<file path="src/rtl/reel_scroller.sv">
// reel_scroller: raster-to-sprite-ROM address generator and per-reel spin/stop
// sequencing for the slot-machine reel display.
//
// Optional feature macro: REEL_DECEL_EN
//   defined   - a stopping reel decelerates by 1 px/frame down to STOP_SPEED,
//               then lands on the next symbol boundary it reaches.
//   undefined - a stopping reel keeps its spin speed and lands on the next
//               symbol boundary it reaches.
//
// Per-reel states:
//   state       | meaning
//   ------------+-----------------------------------------------------------
//   ST_IDLE     | reel parked on a symbol boundary, speed 0, result valid
//   ST_SPIN     | reel scrolling at speed px per frame_tick
//   ST_STOPPING | stop requested; scrolling until the next boundary is reached
module reel_scroller #(
    parameter int NUM_REELS   = 3,
    parameter int REEL_X0     = 160,
    parameter int REEL_PITCH  = 128,
    parameter int REEL_Y0     = 144,
    parameter int MAX_SPEED   = 16,
    parameter int STOP_SPEED  = 4,
    parameter int ROM_LATENCY = 2
) (
    input  logic                   clk,
    input  logic                   reset,
    input  logic [9:0]             hcount,
    input  logic [9:0]             vcount,
    input  logic                   frame_tick,
    input  logic                   start,
    input  logic [NUM_REELS-1:0]   stop_req,
    output logic [2:0]             sprite_idx,
    output logic [5:0]             x_in_sprite,
    output logic [5:0]             y_in_sprite,
    output logic                   pix_en,
    output logic [NUM_REELS-1:0]   spinning,
    output logic                   all_stopped,
    output logic [3*NUM_REELS-1:0] result
);

    typedef enum logic [1:0] {
        ST_IDLE     = 2'd0,
        ST_SPIN     = 2'd1,
        ST_STOPPING = 2'd2
    } reel_state_t;

    localparam logic [6:0] MAX_SPD = 7'(MAX_SPEED);
`ifdef REEL_DECEL_EN
    localparam logic [6:0] STOP_SPD = 7'(STOP_SPEED);
`endif

    // Reject parameter sets the datapath widths cannot represent.
    if (MAX_SPEED < 1 || MAX_SPEED > 64) begin : g_bad_max_speed
        $error("reel_scroller: MAX_SPEED must be 1..64");
    end
    if (STOP_SPEED < 1 || STOP_SPEED > MAX_SPEED) begin : g_bad_stop_speed
        $error("reel_scroller: STOP_SPEED must be 1..MAX_SPEED");
    end
    if (ROM_LATENCY < 1) begin : g_bad_rom_latency
        $error("reel_scroller: ROM_LATENCY must be at least 1");
    end

    reel_state_t state_q  [NUM_REELS];
    reel_state_t state_d  [NUM_REELS];
    logic [8:0]  pos_q    [NUM_REELS];
    logic [8:0]  pos_d    [NUM_REELS];
    logic [6:0]  speed_q  [NUM_REELS];
    logic [6:0]  speed_d  [NUM_REELS];
    logic [2:0]  result_q [NUM_REELS];
    logic [2:0]  result_d [NUM_REELS];

    logic                 start_acc;
    logic [NUM_REELS-1:0] busy_c;

    // Position advance around the 448-row strip; the sum never reaches 896,
    // so one conditional subtract is enough.
    function automatic logic [8:0] wrap_add(input logic [8:0] p, input logic [6:0] s);
        logic [9:0] t;
        t = {1'b0, p} + {3'b000, s};
        if (t >= 10'd448) begin
            t = t - 10'd448;
        end
        return t[8:0];
    endfunction

    function automatic logic [2:0] next_sym(input logic [2:0] k);
        return (k >= 3'd6) ? 3'd0 : k + 3'd1;
    endfunction

    // True when this frame's move would reach or cross a symbol boundary.
    function automatic logic lands(input logic [8:0] p, input logic [6:0] s);
        return ({2'b00, p[5:0]} + {1'b0, s}) >= 8'd64;
    endfunction

    // ---------------------------------------------------------------
    // Raster mapping
    // ---------------------------------------------------------------
    logic [10:0]          dy_full;
    logic                 row_hit;
    logic [NUM_REELS-1:0] reel_hit;
    logic [5:0]           reel_x [NUM_REELS];
    logic [8:0]           reel_s [NUM_REELS];

    assign dy_full = {1'b0, vcount} - 11'(REEL_Y0);
    assign row_hit = ({1'b0, vcount} >= 11'(REEL_Y0)) && (dy_full < 11'd192);

    for (genvar g = 0; g < NUM_REELS; g++) begin : g_reel_map
        localparam logic [10:0] ORG = 11'(REEL_X0 + g * REEL_PITCH);
        logic [10:0] dx;
        logic [9:0]  sum;

        assign dx          = {1'b0, hcount} - ORG;
        assign reel_hit[g] = row_hit && ({1'b0, hcount} >= ORG) && (dx < 11'd64);
        assign reel_x[g]   = dx[5:0];
        assign sum         = {2'b00, dy_full[7:0]} + {1'b0, pos_q[g]};
        assign reel_s[g]   = (sum >= 10'd448) ? 9'(sum - 10'd448) : sum[8:0];
        assign result[3*g +: 3] = result_q[g];
    end

    logic       addr_hit;
    logic [2:0] idx_c;
    logic [5:0] x_c;
    logic [5:0] y_c;

    // Select the reel window the beam is in; everything is zero outside all windows.
    always_comb begin
        addr_hit = 1'b0;
        idx_c    = 3'd0;
        x_c      = 6'd0;
        y_c      = 6'd0;
        for (int r = 0; r < NUM_REELS; r++) begin
            if (reel_hit[r]) begin
                addr_hit = 1'b1;
                idx_c    = reel_s[r][8:6];
                x_c      = reel_x[r];
                y_c      = reel_s[r][5:0];
            end
        end
    end

    logic [ROM_LATENCY:0] pix_pipe;

    // Registered ROM address plus the window qualifier delayed to match pixel_rgb.
    always_ff @(posedge clk) begin
        if (reset) begin
            sprite_idx  <= 3'd0;
            x_in_sprite <= 6'd0;
            y_in_sprite <= 6'd0;
            pix_pipe    <= '0;
        end else begin
            sprite_idx  <= idx_c;
            x_in_sprite <= x_c;
            y_in_sprite <= y_c;
            pix_pipe    <= {pix_pipe[ROM_LATENCY-1:0], addr_hit};
        end
    end

    assign pix_en = pix_pipe[ROM_LATENCY];

    // ---------------------------------------------------------------
    // Reel state machines
    // ---------------------------------------------------------------

    // Next state, position, speed and latched result for every reel.
    always_comb begin
        start_acc = start && all_stopped;
        for (int r = 0; r < NUM_REELS; r++) begin
            state_d[r]  = state_q[r];
            pos_d[r]    = pos_q[r];
            speed_d[r]  = speed_q[r];
            result_d[r] = result_q[r];
            busy_c[r]   = (state_q[r] != ST_IDLE);
            case (state_q[r])
                ST_IDLE: begin
                    if (start_acc) begin
                        state_d[r] = ST_SPIN;
                        speed_d[r] = MAX_SPD;
                    end
                end
                ST_SPIN: begin
                    if (frame_tick) begin
                        pos_d[r] = wrap_add(pos_q[r], speed_q[r]);
                    end
                    if (stop_req[r] && !start_acc) begin
                        state_d[r] = ST_STOPPING;
                    end
                end
                ST_STOPPING: begin
                    if (frame_tick) begin
`ifdef REEL_DECEL_EN
                        if (speed_q[r] > STOP_SPD) begin
                            pos_d[r]   = wrap_add(pos_q[r], speed_q[r]);
                            speed_d[r] = speed_q[r] - 7'd1;
                        end else
`endif
                        if (lands(pos_q[r], speed_q[r])) begin
                            pos_d[r]    = {next_sym(pos_q[r][8:6]), 6'd0};
                            speed_d[r]  = 7'd0;
                            state_d[r]  = ST_IDLE;
                            result_d[r] = next_sym(next_sym(pos_q[r][8:6]));
                        end else begin
                            pos_d[r] = wrap_add(pos_q[r], speed_q[r]);
                        end
                    end
                end
                default: begin
                    state_d[r] = ST_IDLE;
                    speed_d[r] = 7'd0;
                end
            endcase
        end
    end

    // Reel state registers; reset parks every reel on symbol 0.
    always_ff @(posedge clk) begin
        if (reset) begin
            for (int r = 0; r < NUM_REELS; r++) begin
                state_q[r]  <= ST_IDLE;
                pos_q[r]    <= 9'd0;
                speed_q[r]  <= 7'd0;
                result_q[r] <= 3'd1;
            end
        end else begin
            for (int r = 0; r < NUM_REELS; r++) begin
                state_q[r]  <= state_d[r];
                pos_q[r]    <= pos_d[r];
                speed_q[r]  <= speed_d[r];
                result_q[r] <= result_d[r];
            end
        end
    end

    // Status flags follow the state registers by one cycle, so result is settled
    // by the time all_stopped rises.
    always_ff @(posedge clk) begin
        if (reset) begin
            spinning    <= '0;
            all_stopped <= 1'b1;
        end else begin
            spinning    <= busy_c;
            all_stopped <= ~|busy_c;
        end
    end

endmodule

</file>
<file path="config.mk">
export PLATFORM = asap7
export DESIGN_NAME = reel_scroller
export DESIGN_NICKNAME = d
export VERILOG_FILES = /design/src/rtl/reel_scroller.sv
export SDC_FILE = /design/constraint.sdc
export NUM_CORES = 1
export LEC_CHECK = 0
export BUFFER_PORTS_ARGS = -buffer_cell BUFx2_ASAP7_75t_R
export CELL_PAD_IN_SITES_DETAIL_PLACEMENT = 1
export CELL_PAD_IN_SITES_GLOBAL_PLACEMENT = 1
export CORE_UTILIZATION = 45
export CORNER = TC
export CTS_CLUSTER_DIAMETER = 5
export DETAILED_ROUTE_END_ITERATION = 16
export PLACE_DENSITY = 0.83
export SYNTH_ARGS = -nofsm -noshare
export SYNTH_HDL_FRONTEND = slang
export SYNTH_SLANG_ARGS = --single-unit
</file>
<file path="constraint.sdc">
# times in ps, capacitances in fF
create_clock -name clk -period 570 [get_ports clk]
set_input_delay 85.5 -clock clk [delete_from_list [all_inputs] [get_ports clk]]
set_output_delay 85.5 -clock clk [all_outputs]
set_load 5 [all_outputs]
</file>
==> impl_metrics.yaml <==
sta:
  finalSetupTns_ps: 0
  fmaxAchievable_ghz: 2.06
  slew_viol_final: 0
  final-hold-violation-count: 0
  worst_slack_ps: 84.8
  worst_slew_margin_rel_pct: 57.5
  period_share_pct: 85.1
  timing.final.setup_violations: 0
  period_needed_ps: 485
  tightest_slew_ps: 136
  final.setup_skew_ps: 8.53
  rsz_0062_raised_after_global_routing: "no"
pwr:
  clkPwrFrac_pct: 22.4
  p_leak_nw: 51.0
  power.ir.vdd_worst_uv: 1290
  power_density_nw_per_um2: 4090
  power.share.sequential_pct: 53.9
  intPower_uw: 158
  power.net_switching_uw: 73.5
  sw_frac_of_total_pct: 31.7
  power.combinational.fraction_pct: 23.6
global_route:
  pin_count_of_the_biggest_net_entering_global_routing: 25
  via_count_of_the_first_global_routing_pass: 3736
  grt.overflow.total: 0
  global_route.usage.total_pct: 7.97
  first_pass_grt_wire_length_um: 1730
synthesis:
  number_of_instances_in_the_synthesized_netlist: 429
  synth-adder-area-share_pct: 2.23
  largest_family_of_logic_cells_by_synthesized_area: "compound AO/OA/AOI/OAI gates"
  synth.ff_latch_count: 55
  synth-warning-count: 5
  register_area_share_after_synthesis_pct: 31.4
  syn_area_per_cell_sq_um: 0.119
  synthTopCellsByArea: "DFFHQNx1 (31%), INVx1 (6.0%), AO21x1 (5.7%), AND2x2 (5.3%), OA211x2 (4.6%)"
  syn-cell-area_sq_um: 51.1
  number_of_distinct_library_cells_after_synthesis: 37
  xor_and_xnor_fraction_of_the_mapped_netlist_area_pct: 4.40
  synth_nets: 459
  share_of_the_synthesized_area_in_compound_gates_ao_oa_aoi_oai_pct: 27.9
  synth.top_cell.area_share_pct: 31.4
  post_synth_and_or_nand_nor_area_fraction_pct: 24.6
  synth_top_cell_by_area: "DFFHQNx1"
place:
  post_detailed_placement_half_perimeter_wirelength_um: 808
  gpl.final_weighted_congestion: 0.551
  pre_cts_ws_ps: 50.2
  buffer_ports.inserted: 55
  placed_cell_area_sq_um: 55.8
critical_path:
  crit_path_end_kind: "register"
  startpoint_type: "register"
  r2r_setup_slack_ps: 85
  worst_ep_required_time_ps: 615
  cp_slowest_stage_delay_ps: 97
  crit_type: "reg -> reg"
  critical_path.slowest_cell: "FAx1"
  crit_path_frequent_cell: "AO21x1"
  worstPathCellList: "AO21x1, MAJx2, AO32x1, AO21x1, FAx1, AND2x2, AO221x1, OR5x1, OA31x2, OAI22x1"
  worst_ep_arrival_time_ps: 530
  critical_path.max_fanout: 9
cts:
  clock_tree.htree_level_count: 2
  clock-root-buffer: "BUFx2"
  tritoncts.num_buffers: 5
  cts_tree: "built"
  max-clock-path-buffers: 2
  clock-sinks: 55
  cts.repair_timing.setup_buffer_count: 0
  clkTransAtPathRegs_ps: 56
  clock_latency_on_the_worst_skew_pair_ps: 64
  cts_resized: 0
  cts.hold.buffers_added: 0
drt:
  detailedRoute.firstIterationViolations: 78
  drt.antenna.violating_nets: 0
  postRouteWirelength_um: 1030
  detail_route.drc_violations: 0
  drt_pre_antenna_iters: 3
  viasPerCell: 6.82
  routed-wl-m4_um: 80
  avgRoutedWirePerCell_um: 1.87
  num_vias: 3751
  m2Wirelength_um: 435
  sum_of_m3_wire_segment_lengths_after_detailed_routing_um: 492
layout:
  share_of_final_layout_standard_cells_stronger_than_drive_strength_1_pct: 35.8
  final_net_count: 501
  synthToLayoutAreaGrowth_pct: 11.0
  final_cell_area_sq_um: 56.7
  layout.cells.most_common: "INVx1"
  n_antenna_cell: 0
  number_of_filler_cells_placed_in_the_layout: 812
  layout_common_cells: "INVx1 (70), BUFx2 (61), DFFHQNx1 (55)"
floorplan:
  floorplan.rows: 39
  die_h_um: 12.7
  pin_count: 56
  die_x_um: 12.7
  start_util_pct: 45.8
  core_region_area_sq_um: 111
  die-area_sq_um: 160
status:
  outcome: "complete, no violations"
min_path:
  holdCritPathClass: "in -> reg"
run:
  max-cap-violations: 0
==> routing by layer <==
metal	GRT usage (%)	vias to the layer above	share of wire (%)
M6	0	0	0
M1	-	1536	-
M5	1.55	0	1.8
M2	19.1	2032	42
M4	2.06	19	7.8
M3	16.1	164	48
M7	0	-	0
==> through the flow <==
| stage | utilization [%] | std cells | hold WS [ps] | total power [mW] |
|---|---|---|---|---|
| final | 50.8 | 550 | 33.4 | 0.232 |
| after global routing | 50.8 | 550 | 25.8 | 0.239 |
| after CTS | 50.8 | 550 | 32.4 | 0.233 |
| after detailed placement | 50.1 | 542 | 49.7 | 0.185 |
| after global placement | 50.1 | 542 | 49.9 | 0.184 |
| after floorplan | - | 429 | 48.9 | 0.176 |
==> registers in the layout, indices dropped and copies added (netlist names) <==
signal,count
state_q,6
result_q,9
spinning,3
pix_pipe,3
all_stopped,1
sprite_idx,3
speed_q,3
y_in_sprite,6
x_in_sprite,6
pos_q,15
==> Yosys cell counts <==
cell type and instances:
OA31x2 4, AO22x1 1, OAI22x1 2, OR3x1 23, DFFHQNx1 55, OAI21x1 13
OR2x2 8, XOR2x2 4, BUFx3 1, AO221x1 3, AOI221x1 1, AO222x2 1
AOI211x1 4, NOR2x1 16, XNOR2x2 10, AND3x1 22, OA211x2 20, AO31x2 1
BUFx6f 1, INVx1 70, OR4x1 4, BUFx2 20, AO21x1 33, FAx1 3
NAND3x1 2, AND2x2 31, AO21x2 1, INVx6 1, MAJx2 4, OA21x2 18
OA222x2 1, AND4x1 5, NOR3x1 3, AO32x1 9, NAND2x1 21, AOI21x1 11
OR5x1 2
==> final cells by class <==
type / count / area (sq um) / share of cell area, %
sequential: 55 / 16.0 / 28.3
timing repair buffer: 57 / 4.18 / 7.39
multi-input combinational: 281 / 30.2 / 53.2
clock inverter: 2 / 0.394 / 0.695
clock buffer: 6 / 0.437 / 0.772
inverter: 71 / 3.18 / 5.61
tap: 78 / 2.27 / 4.01
==> final timing paths <==
check | start | endpoint | depth (start not counted)
setup reg to reg | pos_q[0][22] | sprite_idx[2] | 10
hold / removal | vcount[2] | y_in_sprite[2] | 2
hold reg to reg | pix_pipe[1] | pix_pipe[2] | 1
setup / recovery | pos_q[0][22] | sprite_idx[2] | 10
==> logic make-up (layout without fill, tap and decap cells) <==
kind of cell / count (synthesis) / count (layout)
adder cells (fa/ha/maj): 7 / 7
XOR/XNOR: 14 / 14
buffers and inverters: 93 / 136
AO/OA/AOI/OAI: 123 / 123
flip-flops: 55 / 55
AND/OR/NAND/NOR: 137 / 137
==> worst max-delay path, delay by kind of cell, from the launching register on <==
| kind | cells | cell delay (ps) |
|---|---|---|
| DFF | 1 | 89 |
| AOI/OAI and AO/OA | 6 | 163 |
| adders and majority gates | 2 | 124 |
| and+or+nand+nor | 2 | 92 |
==> power groups by stage <==
stage	Combinational, mW	Sequential, mW	Clock (mW)
after CTS	0.0550	0.125	0.0528
after floorplan	0.0484	0.128	0
after detailed placement	0.0549	0.130	0
after global routing	0.0575	0.126	0.0561
after global placement	0.0539	0.130	0
final	0.0548	0.125	0.0520
No activity file was read; power rests on OpenSTA's default activity.
